--- src/rtl/umi_pack_pkg.sv ---
// ---------------------------------------------------------------------------
// umi_pack_pkg
//   Shared definitions for the streaming UMI packer: command/header widths,
//   header field offsets, FSM state and merge-select encodings, and the
//   helper that assembles the 160-bit header (command word + addresses).
// ---------------------------------------------------------------------------
package umi_pack_pkg;

  localparam int UMI_CMD_W = 32;
  localparam int HDR_W     = 160;
  localparam int ADDR_W    = 64;

  localparam int OPC_LSB   = 0;
  localparam int OPC_W     = 8;
  localparam int SIZE_LSB  = 8;
  localparam int SIZE_W    = 4;
  localparam int USER_LSB  = 12;
  localparam int USER_W    = 20;
  localparam int DST_LSB   = UMI_CMD_W;
  localparam int SRC_LSB   = DST_LSB + ADDR_W;

  typedef enum logic [1:0] {
    IDLE  = 2'd0,
    HEAD  = 2'd1,
    BODY  = 2'd2,
    FLUSH = 2'd3
  } state_e;

  typedef enum logic [1:0] {
    SEL_HEAD  = 2'd0,
    SEL_BODY  = 2'd1,
    SEL_FLUSH = 2'd2
  } sel_e;

  function automatic logic [HDR_W-1:0] build_header(
    input logic [OPC_W-1:0]  opcode,
    input logic [SIZE_W-1:0] size,
    input logic [USER_W-1:0] user,
    input logic [ADDR_W-1:0] dstaddr,
    input logic [ADDR_W-1:0] srcaddr
  );
    logic [HDR_W-1:0] h;
    h = '0;
    h[OPC_LSB  +: OPC_W]  = opcode;
    h[SIZE_LSB +: SIZE_W] = size;
    h[USER_LSB +: USER_W] = user;
    h[DST_LSB  +: ADDR_W] = dstaddr;
    h[SRC_LSB  +: ADDR_W] = srcaddr;
    return h;
  endfunction

endpackage

--- src/rtl/umi_pack_realign.sv ---
// ---------------------------------------------------------------------------
// umi_pack_realign
//   Residue register and beat merge mux. Every data word is split at HD:
//   its low HD bits go out on the current beat, its high 160 bits are held
//   and become the low part of the following beat.
// Ports
//   clk, reset  clock / async active-high reset
//   sel         beat shape: head, body or flush
//   nodata      head beat carries no data (data field zeroed)
//   load        capture word[PW-1:HD] into the residue
//   clear       zero the residue (end of train)
//   hdr         assembled 160-bit header
//   word        current input data word
//   beat        merged packet beat
// ---------------------------------------------------------------------------
module umi_pack_realign
  import umi_pack_pkg::*;
#(
  parameter int PW = 256
) (
  input  logic             clk,
  input  logic             reset,
  input  sel_e             sel,
  input  logic             nodata,
  input  logic             load,
  input  logic             clear,
  input  logic [HDR_W-1:0] hdr,
  input  logic [PW-1:0]    word,
  output logic [PW-1:0]    beat
);

  localparam int HD = PW - HDR_W;

  logic [HDR_W-1:0] residue;
  logic [HD-1:0]    lo;

  assign lo = word[HD-1:0];

  always_ff @(posedge clk or posedge reset) begin
    if (reset) begin
      residue <= '0;
    end else if (load) begin
      residue <= word[PW-1:HD];
    end else if (clear) begin
      residue <= '0;
    end
  end

  always_comb begin
    beat = {lo, residue};
    case (sel)
      SEL_HEAD:  beat = nodata ? {{HD{1'b0}}, hdr} : {lo, hdr};
      SEL_BODY:  beat = {lo, residue};
      SEL_FLUSH: beat = {{HD{1'b0}}, residue};
      default:   beat = {{HD{1'b0}}, residue};
    endcase
  end

endmodule

--- src/rtl/umi_pack_stream.sv ---
// ---------------------------------------------------------------------------
// umi_pack_stream
//   Streaming UMI packer. Takes one command plus N PW-bit data words and
//   emits a packet train: a head beat (header + low part of word 0), N-1
//   body beats, and a flush beat carrying the final residue. Commands with
//   no data produce a single head beat. Data is passed straight through
//   (no buffering), so din and pkt handshakes are coupled combinationally.
//   Optional build macro UMI_PACK_STREAM_PERF_EN adds perf_cmds and
//   perf_stalls saturating counters.
// Ports
//   clk, reset                 clock / async active-high reset
//   req_*                      command channel (valid/ready)
//   din_valid/ready/data       data word channel
//   pkt_valid/ready/data       packet beat channel
//   pkt_burst                  high on every beat after the head
//   pkt_last                   high on the final beat of a command
//   perf_cmds, perf_stalls     (perf build only) completed commands and
//                              stalled beat cycles
// ---------------------------------------------------------------------------
module umi_pack_stream
  import umi_pack_pkg::*;
#(
  parameter int AW = 64,
  parameter int PW = 256,
  parameter int BW = 8
) (
  input  logic          clk,
  input  logic          reset,
  input  logic          req_valid,
  output logic          req_ready,
  input  logic [7:0]    req_opcode,
  input  logic [3:0]    req_size,
  input  logic [19:0]   req_user,
  input  logic [AW-1:0] req_dstaddr,
  input  logic [AW-1:0] req_srcaddr,
  input  logic          req_nodata,
  input  logic [BW-1:0] req_words,
  input  logic          din_valid,
  output logic          din_ready,
  input  logic [PW-1:0] din_data,
  output logic          pkt_valid,
  input  logic          pkt_ready,
  output logic [PW-1:0] pkt_data,
  output logic          pkt_burst,
  output logic          pkt_last
`ifdef UMI_PACK_STREAM_PERF_EN
  ,
  output logic [31:0]   perf_cmds,
  output logic [31:0]   perf_stalls
`endif
);

  if (AW != ADDR_W) begin : g_bad_aw
    $error("umi_pack_stream: only AW=64 is supported");
  end
  if ((PW % 32) != 0 || PW < 224 || PW > 1024) begin : g_bad_pw
    $error("umi_pack_stream: PW must be a multiple of 32 in 224..1024");
  end

  state_e           state, state_nxt;
  sel_e             sel;
  logic [HDR_W-1:0] cmd_hdr;
  logic             cmd_nodata;
  logic [BW-1:0]    rem;
  logic             fire;
  logic             accept;
  logic             res_load;
  logic             res_clear;

  assign fire      = pkt_valid & pkt_ready;
  // Ready also during the cycle the last beat leaves, so a waiting command
  // is taken with no idle cycle between trains.
  assign req_ready = ~reset & ((state == IDLE) | (fire & pkt_last));
  assign accept    = req_valid & req_ready;

  // State register
  always_ff @(posedge clk or posedge reset) begin
    if (reset) begin
      state <= IDLE;
    end else begin
      state <= state_nxt;
    end
  end

  // Next-state logic
  always_comb begin
    state_nxt = state;
    case (state)
      IDLE: begin
        if (accept) state_nxt = HEAD;
      end
      HEAD: begin
        if (fire) begin
          if (cmd_nodata)     state_nxt = accept ? HEAD : IDLE;
          else if (rem == '0) state_nxt = FLUSH;
          else                state_nxt = BODY;
        end
      end
      BODY: begin
        if (fire && rem == BW'(1)) state_nxt = FLUSH;
      end
      FLUSH: begin
        if (fire) state_nxt = accept ? HEAD : IDLE;
      end
      default: state_nxt = IDLE;
    endcase
  end

  // Output logic
  always_comb begin
    pkt_valid = 1'b0;
    din_ready = 1'b0;
    pkt_burst = 1'b0;
    pkt_last  = 1'b0;
    sel       = SEL_FLUSH;
    case (state)
      HEAD: begin
        sel = SEL_HEAD;
        if (cmd_nodata) begin
          pkt_valid = 1'b1;
          pkt_last  = 1'b1;
        end else begin
          pkt_valid = din_valid;
          din_ready = pkt_ready;
        end
      end
      BODY: begin
        sel       = SEL_BODY;
        pkt_valid = din_valid;
        din_ready = pkt_ready;
        pkt_burst = 1'b1;
      end
      FLUSH: begin
        sel       = SEL_FLUSH;
        pkt_valid = 1'b1;
        pkt_burst = 1'b1;
        pkt_last  = 1'b1;
      end
      default: begin
        pkt_valid = 1'b0;
      end
    endcase
  end

  assign res_load  = fire & (((state == HEAD) & ~cmd_nodata) | (state == BODY));
  assign res_clear = fire & (state == FLUSH);

  // Command capture and remaining-word counter
  always_ff @(posedge clk or posedge reset) begin
    if (reset) begin
      cmd_hdr    <= '0;
      cmd_nodata <= 1'b0;
      rem        <= '0;
    end else if (accept) begin
      cmd_hdr    <= build_header(req_opcode, req_size, req_user, req_dstaddr, req_srcaddr);
      cmd_nodata <= req_nodata;
      rem        <= req_nodata ? '0 : (req_words - BW'(1));
    end else if (fire && state == BODY) begin
      rem        <= rem - BW'(1);
    end
  end

  umi_pack_realign #(.PW(PW)) u_realign (
    .clk    (clk),
    .reset  (reset),
    .sel    (sel),
    .nodata (cmd_nodata),
    .load   (res_load),
    .clear  (res_clear),
    .hdr    (cmd_hdr),
    .word   (din_data),
    .beat   (pkt_data)
  );

`ifdef UMI_PACK_STREAM_PERF_EN
  always_ff @(posedge clk or posedge reset) begin
    if (reset) begin
      perf_cmds   <= '0;
      perf_stalls <= '0;
    end else begin
      if (fire && pkt_last && perf_cmds != '1) perf_cmds <= perf_cmds + 32'd1;
      if (pkt_valid && !pkt_ready && perf_stalls != '1) perf_stalls <= perf_stalls + 32'd1;
    end
  end
`endif

  // A data command must carry at least one word; zero would wrap the counter.
  a_words_nonzero: assert property (@(posedge clk) disable iff (reset)
    (req_valid && req_ready && !req_nodata) |-> (req_words != '0));

endmodule

--- config.mk ---
export PLATFORM = ihp-sg13g2
export DESIGN_NAME = umi_pack_stream
export DESIGN_NICKNAME = d
export VERILOG_FILES = /design/src/rtl/umi_pack_pkg.sv /design/src/rtl/umi_pack_realign.sv /design/src/rtl/umi_pack_stream.sv
export SDC_FILE = /design/constraint.sdc
export NUM_CORES = 1
export LEC_CHECK = 0
export BUFFER_PORTS_ARGS = -buffer_cell sg13g2_buf_2
export CORE_ASPECT_RATIO = 2
export CORE_MARGIN = 20
export CORE_UTILIZATION = 45
export CTS_CLUSTER_DIAMETER = 120
export DETAILED_ROUTE_END_ITERATION = 7
export PLACE_DENSITY = 0.85
export SLEW_MARGIN = 10
export SYNTH_ARGS = -nofsm -noshare
export SYNTH_HDL_FRONTEND = slang
export SYNTH_SLANG_ARGS = --single-unit
export TNS_END_PERCENT = 1
--- constraint.sdc ---
create_clock -name clk -period 7.4 [get_ports clk]
set_clock_uncertainty 0.05 [all_clocks]
set_input_delay 0.74 -clock clk [delete_from_list [all_inputs] [get_ports clk]]
set_output_delay 0.74 -clock clk [all_outputs]
set_load 0.02 [all_outputs]
* Yosys cells after proc, flatten, opt, wreduce, memory -nomap -nowiden
Index checks and enable logic that the tools add are counted.
** Storage, ports and cells
- Flip-flop bits (word level) :: 331
- Logic and storage cells :: 59
** Operators by class
- Add/subtract/negate cells :: 2
- Equality and inequality tests :: 9
- Multiplexer cells :: 23
- Bitwise operators :: 11
- Reduce and logical (&&, ||, !) cells :: 9
** Operators by type and width (count)
- case mux 256 bit (2 select lines) :: 1
- 2-to-1 mux 160 bit :: 2
- 2-to-1 mux 256 bit :: 1
- 2-to-1 mux 8 bit :: 3
- subtractor 8 x 1 -> 8 bit (second input constant) :: 2
- 2-to-1 mux 2 bit :: 5
- equality test 8 x 1 -> 1 bit (second input constant) :: 1
- logical NOT 8 bit :: 1
- inequality test 2 bit (second input constant) :: 4
- case mux 2 bit (4 select lines) :: 1
- bitwise AND 1 bit :: 7
- 2-to-1 mux 1 bit :: 6
- equality test 2 x 1 -> 1 bit (second input constant) :: 2
- equality test 2 bit (second input constant) :: 2
- logical NOT 2 bit :: 2
- case mux 1 bit (2 select lines) :: 2
- case mux 2 bit (2 select lines) :: 1
- AND reduction 4 bit :: 1
- nonzero test 2 bit :: 2
- case mux 1 bit (3 select lines) :: 1
- logical AND 1 bit :: 2
- NOT 1 bit :: 2
- OR 1 bit :: 2
- OR reduction 2 bit :: 1

* Longest topological paths before layout
Gate-level depths: netlist (run 1).
- Depth after elaboration :: 11
- Gate-level depth with buffers :: 10
- Depth with buffers taken out :: 5

* Modules after synthesis
From an unflattened synthesis (run 1), not the netlist that was laid out.
** Unflattened totals
- Cells, all modules :: 1527
- Area, all modules :: 30389.4 um2
** Modules (own cells, without submodules)
- umi_pack_realign :: instances 1, cells an instance 1089, area an instance 17594.2 um2, seq. area each 7838.2 um2
- umi_pack_stream :: instances 1, cells an instance 438, area an instance 12795.1 um2, seq. area each 8377.1 um2

* Least setup slack after synthesis (run 1)
OpenSTA, ideal clock, no wires.
- Kind :: reg-to-output
- Start point :: reg state[1]
- End point :: out pkt_data[100]
- Data arrival time :: 1122 ps
- Slack :: 5488 ps
- Cell stages (with the launch flop) :: 7
- Buffers on the path :: 4
- Cells stage by stage :: dfrbpq_1 -> buf_4 -> nand2b_1 -> buf_4 -> buf_1 -> buf_1 -> mux2_1
** Between the ends
- Longest elaborated chain between the ends :: 4
** Ends and longest elaborated chain
- from (decl) :: line umi_pack_stream.sv:60 : state_e state, state_nxt;
- from (signal assigned) :: line umi_pack_stream.sv:81 : state <= state_nxt;
- equality test 2 bit or equality test 2 x 1 -> 1 bit (tied branches) :: line umi_pack_stream.sv:116 : case (state)
- case mux 2 bit (2 select lines) * :: line umi_pack_stream.sv:116
- equality test 2 x 1 -> 1 bit or logical NOT 2 bit (tied branches) :: line umi_pack_realign.sv:51 : case (sel)
- case mux 256 bit (2 select lines) * :: line umi_pack_realign.sv:51
- to (decl) :: line umi_pack_stream.sv:43 : output logic [PW-1:0] pkt_data,
Mark *: on every way between the ends. The rest lies on a longest branch, timed or not.

* Worst setup path in the final report (run 1)
- Start point :: reg state[1]
- End point :: out pkt_data[38]
The elaborated chain is that of the path after synthesis.

==> results of run 1 <==
-- kinds of logic after synthesis --
logic type,synth area share
flip-flops,0.5735
multiplexers,0.2073
AND/OR/NAND/NOR,0.08624
buffers and inverters,0.06828
AO/OA/AOI/OAI,0.05858
XOR/XNOR,0.006160
-- state kept, by name (all words and copies together) (netlist names) --
signal / count
cmd_hdr: 160
cmd_nodata: 1
rem: 8
state: 2
u_realign.residue: 160
-- final timing paths --
path / startpoint / to / cells past startpoint
worst max-delay path: state[1] / pkt_data[38] / 9
worst min-delay path: u_realign.residue[86] / u_realign.residue[86] / 2
min in group asynchronous: reset / u_realign.residue[128] / 2
worst max register to register: state[0] / u_realign.residue[91] / 12
max in group asynchronous: reset / cmd_hdr[44] / 8
worst min register to register: u_realign.residue[86] / u_realign.residue[86] / 2
-- Yosys cell counts --
cell type  instances  share of area
a21o_1             1        0.00045
a21oi_1            6         0.0019
a22oi_1            1        0.00038
and2_1            97          0.031
buf_1             43          0.011
buf_2             16         0.0051
buf_4             21          0.011
buf_8             11         0.0092
dfrbpq_1         331           0.57
inv_1            167          0.032
mux2_1           323           0.21
nand2_1          164          0.042
nand2b_1           5         0.0016
nand2b_2           1        0.00051
nand3b_1           5         0.0022
nor2_1             6         0.0015
nor2b_1            2        0.00064
nor3_1             5         0.0016
nor4_1             3         0.0012
o21ai_1          174          0.056
or2_1              4         0.0013
or3_1              2        0.00090
or4_1              3         0.0015
xnor2_1            8         0.0041
xor2_1             4         0.0021
-- worst max-delay path: stages (launching register included) --
cell      delay [ps]
dfrbpq_1         270
nand2b_1         230
buf_1            270
buf_1            210
buf_1            230
buf_1            200
buf_1            190
buf_1            250
mux2_1           220
buf_2            110
-- cell usage in the layout (no fill, tap or decap) --
cell,synthesis,layout
a21o_1,1,1
a21oi_1,6,6
a22oi_1,1,1
and2_1,97,97
buf_1,43,175
buf_16,0,57
buf_2,16,690
dfrbpq_1,331,331
inv_1,167,168
inv_4,0,1
mux2_1,323,323
nand2_1,164,164
nand2b_1,5,5
nand2b_2,1,1
nand3b_1,5,5
nor2_1,6,6
nor2b_1,2,2
nor3_1,5,5
nor4_1,3,3
o21ai_1,174,174
or2_1,4,4
or3_1,2,2
or4_1,3,3
xnor2_1,8,8
xor2_1,4,4
-- per-layer routing --
layer / up-vias / track usage / part of all wire
Metal4: 6 / 0.007645 / 0.034
Metal2: 6394 / 0.2965 / 0.51
Metal3: 345 / 0.1893 / 0.45
Metal5: - / 0.0004044 / 0.00091
Metal1: 6543 / - / -
-- report_power, final --
group / total (mW) / internal [mW] / switching [mW]
sequential: 4.00 / 3.66 / 0.340
clock: 1.66 / 1.12 / 0.542
combinational: 3.02 / 1.42 / 1.60
-- final cells by class --
class,instances,area [µm²],share of cell area
Inverter,167,909.0,0.02431
Clock buffer,57,2586,0.06916
Timing Repair Buffer,865,7530,0.2014
Clock inverter,2,16.33,0.0004368
Sequential cell,331,16220,0.4337
Multi-Input combinational cell,814,10130,0.2710
==> flow_summary.toml, run 1 <==
[hold_path]
hold_class = "reg2reg"

[timing]
finalSetupTns_ps = 0
rsz0062_at_grt = "no"
fanout_violations = 0
layout_min_cycle_time_ps = 3239
max_freq_mhz = 308.7
slew_violations = 0
worst_slack_ps = 4161
finalCritPeriodShare = 0.4377
hold_ws_ps = 230.0
tightest_slew_ps = 341.5
final-setup-viol-count = 0
hold_violations = 0
relSlewSlack = 0.8638

[power_and_ir_drop]
power.total_mw = 8.689
power.leakage_nw = 1887
powerDensity_nw_per_um2 = 232.4
max-vdd-ir-drop_mv = 3.323

[die]
die-area_um2 = 85710
die_y_um = 394.5
chipWidth_um = 217.3
rows = 93
ios = 691
tap_cells = 0
start_util = 0.4554
core-area_um2 = 62100

[setup_path]
cp.required_ps = 6610
start_kind = "flip-flop"
cp-end-kind = "output pin"
reg2reg_slack_ps = 4850
path_max_fanout = 8
arrival_ps = 2450
critPathKind = "reg2out"

[place]
io_buffers = 690
placedInstanceArea_um2 = 34780
place.gp.congestion = 0.6948
dp_hpwl_um = 66250
dp.cells = 2177
place_ws_ps = 4360

[global_routing]
grt_pass1_vias = 14010
overflow = 0
grt_use_total = 0.1204
antenna_found_initial = 0
grt_max_degree = 9
grt_pass1_wl_um = 115100

[yosys]
synth.distinct_cells = 25
seq_area_frac_synth = 0.5735
synth_area_um2 = 28280
netlist_instances = 1403
yosys_warnings = 1
syn_nets = 1833
ys_ff_latch = 331
avgSynthCellArea_um2 = 20.15

[final_layout]
fin_util = 0.6021
layout-drive-gt1-share = 0.3350
nFillCells = 2902
n_antenna_cell = 0
finish.instance_area_um2 = 37390
area_growth_pct = 32.22
fin_nets = 2660
stdcell_count = 2236

[cts]
clk_latency_ps = 270
ctsResizeCount = 0
cts_setup_buffers = 0
cts_buffers = 51
cts_htree_levels = 3
cts.sinks = 331
root_buffer = "buf_16"
cts_tree = "built"
ctsHoldBuffers = 0
path_clk_slew_ps = 20
ctsLongestPathBuffers = 3

[route]
wl_metal3_um = 36140
route.metal4.wl_um = 2698
metal2Wirelength_um = 40630
wl_um = 79550
drtIter0Drc = 788
vias = 13290
wire_per_inst_um = 35.58
viasPerCell = 5.943
ant_nets = 0
drc_errors = 0
drt_first_pass_iters = 4

[status]
status = "completed"

[flow_run]
maxCapViolations = 0
No activity file was read; power rests on OpenSTA's default activity.
==> run 2: changes to the inputs <==
ABC_AREA = 1   (was default)
clock period = 3.3 ns   (was 7.4 ns; I/O delays follow)
==> run 2 against run 1 <==
Net effect:
- synthesized cell count increased by 17%
- utilization grew 0.42 points
- clock power is 130% higher
- routed wire length increased by 7.0%
- combinational power is 110% higher
- global-route usage is 0.61 points higher
- die area increased by 1.2%
- sequential power is 100% higher
- design area rose by 1.5%
- sequential cell count unchanged
- critical endpoint is now pkt_data[23]
- highest routed layer is now Metal4
==> flow_summary.toml, run 2 <==
[status]
status = "completed"

[setup_path]
reg2reg_from = "state[1]"
cpMostUsedCell = "buf_1"
path_max_fanout = 8
r2r_cells = 8
critPathMaxStageDelay_ps = 280
critPathBufInv = 6
slowest_stage = "dfrbpq_1"
critPathKind = "reg2out"
cp.required_ps = 2920
cp-end-kind = "output pin"
cp_top_family = "buffers and inverters"
r2r-end = "u_realign.residue[22]"
crit_chain = "inv_2 -> nand2_1 -> buf_1 -> buf_1 -> buf_1 -> buf_1 -> mux2_1 -> buf_2"
reg2reg_slack_ps = 1090
start_kind = "flip-flop"
arrival_ps = 2230

[route]
wl_um = 85110
viasPerCell = 5.969
drt_first_pass_iters = 5
drc_errors = 0
drtIter0Drc = 886
vias = 14980
wire_per_inst_um = 33.92
ant_nets = 0

[yosys]
synth.area.top_cells = "dfrbpq_1, mux2_1, o21ai_1"
synth_area_um2 = 28670
synth_most_common_cell = "dfrbpq_1"
synth.top_cell.area_share = 0.5655
synth.distinct_cells = 26
syn_nets = 2077
avgSynthCellArea_um2 = 17.41
seq_area_frac_synth = 0.5655
synth_top_area_cell = "dfrbpq_1"
netlist_instances = 1647
ys_ff_latch = 331
yosys_warnings = 1
synth_ff_type = "dfrbpq_1"
synth_commonest_cells = "dfrbpq_1, nand2_1, inv_1, o21ai_1, mux2_1"

[final_layout]
mostFrequentLayoutCells = "buf_2, dfrbpq_1, nand2_1, inv_1, o21ai_1"
fin_nets = 2934
area_growth_pct = 32.36
layout-drive-gt1-share = 0.3041
top_regs = "cmd_hdr x160, u_realign.residue x160, rem x8"
final_common_cell = "buf_2"
n_antenna_cell = 0

[cts]
cts_htree_levels = 3
path_clk_slew_ps = 20
cts_buffers = 51
root_buffer = "buf_16"
cts_setup_buffers = 0
ctsLongestPathBuffers = 3
cts_tree = "built"
ctsHoldBuffers = 0
cts.sinks = 331
clk_latency_ps = 270
ctsResizeCount = 0

[place]
place.gp.congestion = 0.6625
place_ws_ps = 1028
dp_hpwl_um = 69640
io_buffers = 690

[timing]
layout_min_cycle_time_ps = 2608
final-setup-viol-count = 0
tightest_slew_ps = 503.4
rsz0062_at_grt = "no"
max_freq_mhz = 383.5
worst_slack_ps = 692.2
slew_violations = 0
relSlewSlack = 0.7992
finalSetupTns_ps = 0
hold_violations = 0
fanout_violations = 0
finalCritPeriodShare = 0.7903

[hold_path]
min-delay-start = "din_data[204]"
hold_end = "u_realign.residue[108]"
whs_path_depth = 3
hold_class = "in2reg"

[die]
start_util = 0.4580
die_y_um = 397.0
ios = 691
chipWidth_um = 218.5
die-area_um2 = 86740
rows = 93
tap_cells = 0
core-area_um2 = 62600

[power_and_ir_drop]
max-vdd-ir-drop_mv = 6.023
power.leakage_nw = 1879
powerDensity_nw_per_um2 = 478.0

[global_routing]
grt_pass1_wl_um = 123700
overflow = 0
grt_max_degree = 9
grt_pass1_vias = 15340
grt_use_total = 0.1264
antenna_found_initial = 0

[flow_run]
maxCapViolations = 0
-- run 2: cell types whose count changed after synthesis, sizes merged, moves of 68 or more --
cell,delta
inv,+81
and2,-97
o21ai,+70
nand2,+89
a21oi,+68
mux2,-139
nor2b,+96
nor2,+76
-- run 2: worst max-delay path by stage --
stage | from | to | depth (start not counted)
after floorplan | reset | cmd_hdr[0] | 1
after global placement | state[1] | pkt_data[36] | 8
after detailed placement | state[1] | pkt_data[23] | 8
after CTS | state[1] | pkt_data[23] | 8
after global routing | state[1] | pkt_data[23] | 8
final | state[1] | pkt_data[23] | 8
-- run 2: area by class of cell --
type                    instances  area (µm²)
flip-flops and latches        331       16220
inverters                     248        1364
repair buffers                906        7853
fillers                      2966       24650
multi-input cells             966        9890
clock buffers                  58        2631
-- run 2: stage by stage --
step	instance area (µm²)	utilization	hold slack, ps	total power, mW	cells
4_1_cts	37950	0.6063	139.2	18.11	2509
6_report	37950	0.6063	183.1	18.14	2509
3_5_place_dp	35320	0.5642	231.8	14.25	2451
3_3_place_gp	35320	0.5642	228.2	14.02	2451
5_1_grt	37950	0.6063	132.6	18.82	2509
2_1_floorplan	28680	-	217.5	11.78	1647
-- run 2: tightest hold or removal path, stage by stage --
cell,delay [ps]
buf_2,60
inv_1,30
o21ai_1,50
-- run 2: logic make-up (layout without fill, tap and decap cells) --
| group | Yosys count | in the layout | synth area share |
|---|---|---|---|
| muxes | 184 | 184 | 0.1164 |
| buffers and inverters | 350 | 1212 | 0.08960 |
| DFF | 331 | 331 | 0.5655 |
| xor gates and xnor gates | 5 | 5 | 0.002531 |
| AOI/OAI and AO/OA | 322 | 322 | 0.1024 |
| and+or+nand+nor | 455 | 455 | 0.1236 |
-- run 2: per-layer routing --
metal | track usage | wire length, µm | up-vias
Metal1 | - | - | 7233
Metal4 | 0.006556 | 3930 | 0
Metal5 | 0 | 0 | -
Metal2 | 0.3114 | 42520 | 7208
Metal3 | 0.1998 | 38660 | 535
-- run 2: power breakdown --
group | switching, mW | internal (mW)
logic | 3.66 | 2.54
registers | 0.543 | 7.62
clock network | 1.23 | 2.55
total | 5.43 | 12.7
==> run 3: changes to the inputs <==
clock period = 2.69 ns   (was 3.3 ns; I/O delays follow)
==> run 3 against run 2 <==
Net effect:
- clock-buffer cell count unchanged
- non-clock buffer count decreased by 9
- sequential power increased by 23%
- combinational power increased by 23%
- global-route usage about the same
- hold slack got worse by 62 ps
- clock power increased by 22%
- sequential cell count unchanged
- critical endpoint is now pkt_data[220]
==> flow_summary.toml, run 3 (synthesized netlist as in run 2, its figures left out) <==
[timing]
tightest_slew_ps = 462.8
finalCritPeriodShare = 0.8176
relSlewSlack = 0.8154
max_freq_mhz = 454.7
hold_violations = 0
layout_min_cycle_time_ps = 2199
rsz0062_at_grt = "no"
final-setup-viol-count = 0
fanout_violations = 0
slew_violations = 0
finalSetupTns_ps = 0

[route]
drt_first_pass_iters = 5
drc_errors = 0
viasPerCell = 5.984
wire_per_inst_um = 33.97
drtIter0Drc = 926
vias = 14970
ant_nets = 0
wl_um = 84960

[setup_path]
crit_chain = "nor2_2 -> o21ai_1 -> buf_1 -> buf_1 -> buf_1 -> buf_1 -> buf_1 -> nor2b_1 -> buf_2"
arrival_ps = 1880
reg2reg_slack_ps = 740
cpMostUsedCell = "buf_1"
reg2reg_from = "state[1]"
r2r_cells = 7
cp-end-kind = "output pin"
slowest_stage = "dfrbpq_1"
path_max_fanout = 8
critPathKind = "reg2out"
cp.required_ps = 2370
critPathMaxStageDelay_ps = 280
start_kind = "flip-flop"
r2r-end = "cmd_hdr[54]"

[cts]
cts_buffers = 51
ctsLongestPathBuffers = 3
clk_latency_ps = 270
ctsHoldBuffers = 0
cts_tree = "built"
cts.sinks = 331
cts_htree_levels = 3
path_clk_slew_ps = 30
ctsResizeCount = 0
cts_setup_buffers = 0
root_buffer = "buf_16"

[final_layout]
multiInputGateArea_um2 = 9890
nFillCells = 2919
mostFrequentLayoutCells = "buf_2, dfrbpq_1, nand2_1, inv_1, o21ai_1"
n_antenna_cell = 0
fin_nets = 2925
final_common_cell = "buf_2"
seqCellArea_um2 = 16220
area_growth_pct = 32.25
layout-drive-gt1-share = 0.3095
top_regs = "cmd_hdr x160, u_realign.residue x160, rem x8"

[power_and_ir_drop]
max-vdd-ir-drop_mv = 8.033
switchingPower_mw = 6.668
powerDensity_nw_per_um2 = 586.4
seqPwrFrac = 0.450
power.total_mw = 22.24
power.leakage_nw = 1890
p_clk_frac = 0.207
p_int_mw = 15.57
power_frac_comb = 0.342
switching_share = 0.2998

[flow_run]
maxCapViolations = 0

[place]
io_buffers = 690
place.gp.congestion = 0.6555
dp_hpwl_um = 69610

[status]
status = "completed"

[hold_path]
whs_path_depth = 3
hold_end = "u_realign.residue[71]"
hold_class = "in2reg"
min-delay-start = "din_data[167]"

[global_routing]
antenna_found_initial = 0
grt_use_total = 0.1261
grt_pass1_wl_um = 123200
grt_pass1_vias = 15240
grt_max_degree = 9
overflow = 0

[die]
core-area_um2 = 62600
chipWidth_um = 218.5
die_y_um = 397.0
ios = 691
start_util = 0.4580
tap_cells = 0
rows = 93
die-area_um2 = 86740
==> run 3: cell types whose count changed in the layout (fill, tap and decap cells not counted), sizes merged <==
cell / previous run / this run
buf: 964 / 955
inv: 248 / 249
==> run 3: worst max path at each step <==
| stage | startpoint | depth (start not counted) | end |
|---|---|---|---|
| floorplan | reset | 1 | cmd_hdr[0] |
| global placement | state[1] | 8 | u_realign.residue[111] |
| detailed placement | state[1] | 7 | cmd_hdr[54] |
| CTS | state[1] | 9 | pkt_data[220] |
| global route | state[1] | 9 | pkt_data[220] |
| finish | state[1] | 9 | pkt_data[220] |
==> run 3: routing by layer <==
metal	vias up	global-route usage	wire length, µm
Metal1	7233	-	-
Metal2	7228	0.3070	42280
Metal3	505	0.2040	39380
Metal4	0	0.004154	3299
Metal5	-	0	0
==> run 3: stage by stage <==
stage	hold slack, ps	worst slack, ps	util	cell area (µm²)	cells
floorplan	217.5	724.7	-	28680	1647
global placement	228.1	854.1	0.5640	35310	2442
detailed placement	231.4	765.2	0.5640	35310	2442
CTS	76.09	456.3	0.6058	37920	2501
global route	77.30	264.3	0.6058	37920	2501
finish	121.5	490.6	0.6058	37920	2501
==> run 3: area by class of cell <==
cell class	instances	share of cell area
Sequential cell	331	0.4276
Multi-Input combinational cell	966	0.2608
Timing Repair Buffer	897	0.2066
Clock buffer	58	0.06880
Inverter	248	0.03598
Clock inverter	1	0.0001914
==> run 3: power by group through the flow <==
stage                     combinational [mW]  sequential, mW  clock [mW]
after floorplan                         4.65            9.80           0
after global placement                  7.25            9.94           0
after detailed placement                7.45            10.0           0
after CTS                               7.57            10.0        4.62
after global routing                    8.15            10.1        4.79
final                                   7.61            10.0        4.61
==> run 3: worst max-delay path, delay by kind of cell (launching register included) <==
family,cells,cell delay (ps)
buf+inv,6,990
simple gates,2,140
flops,1,280
compound gates,1,200
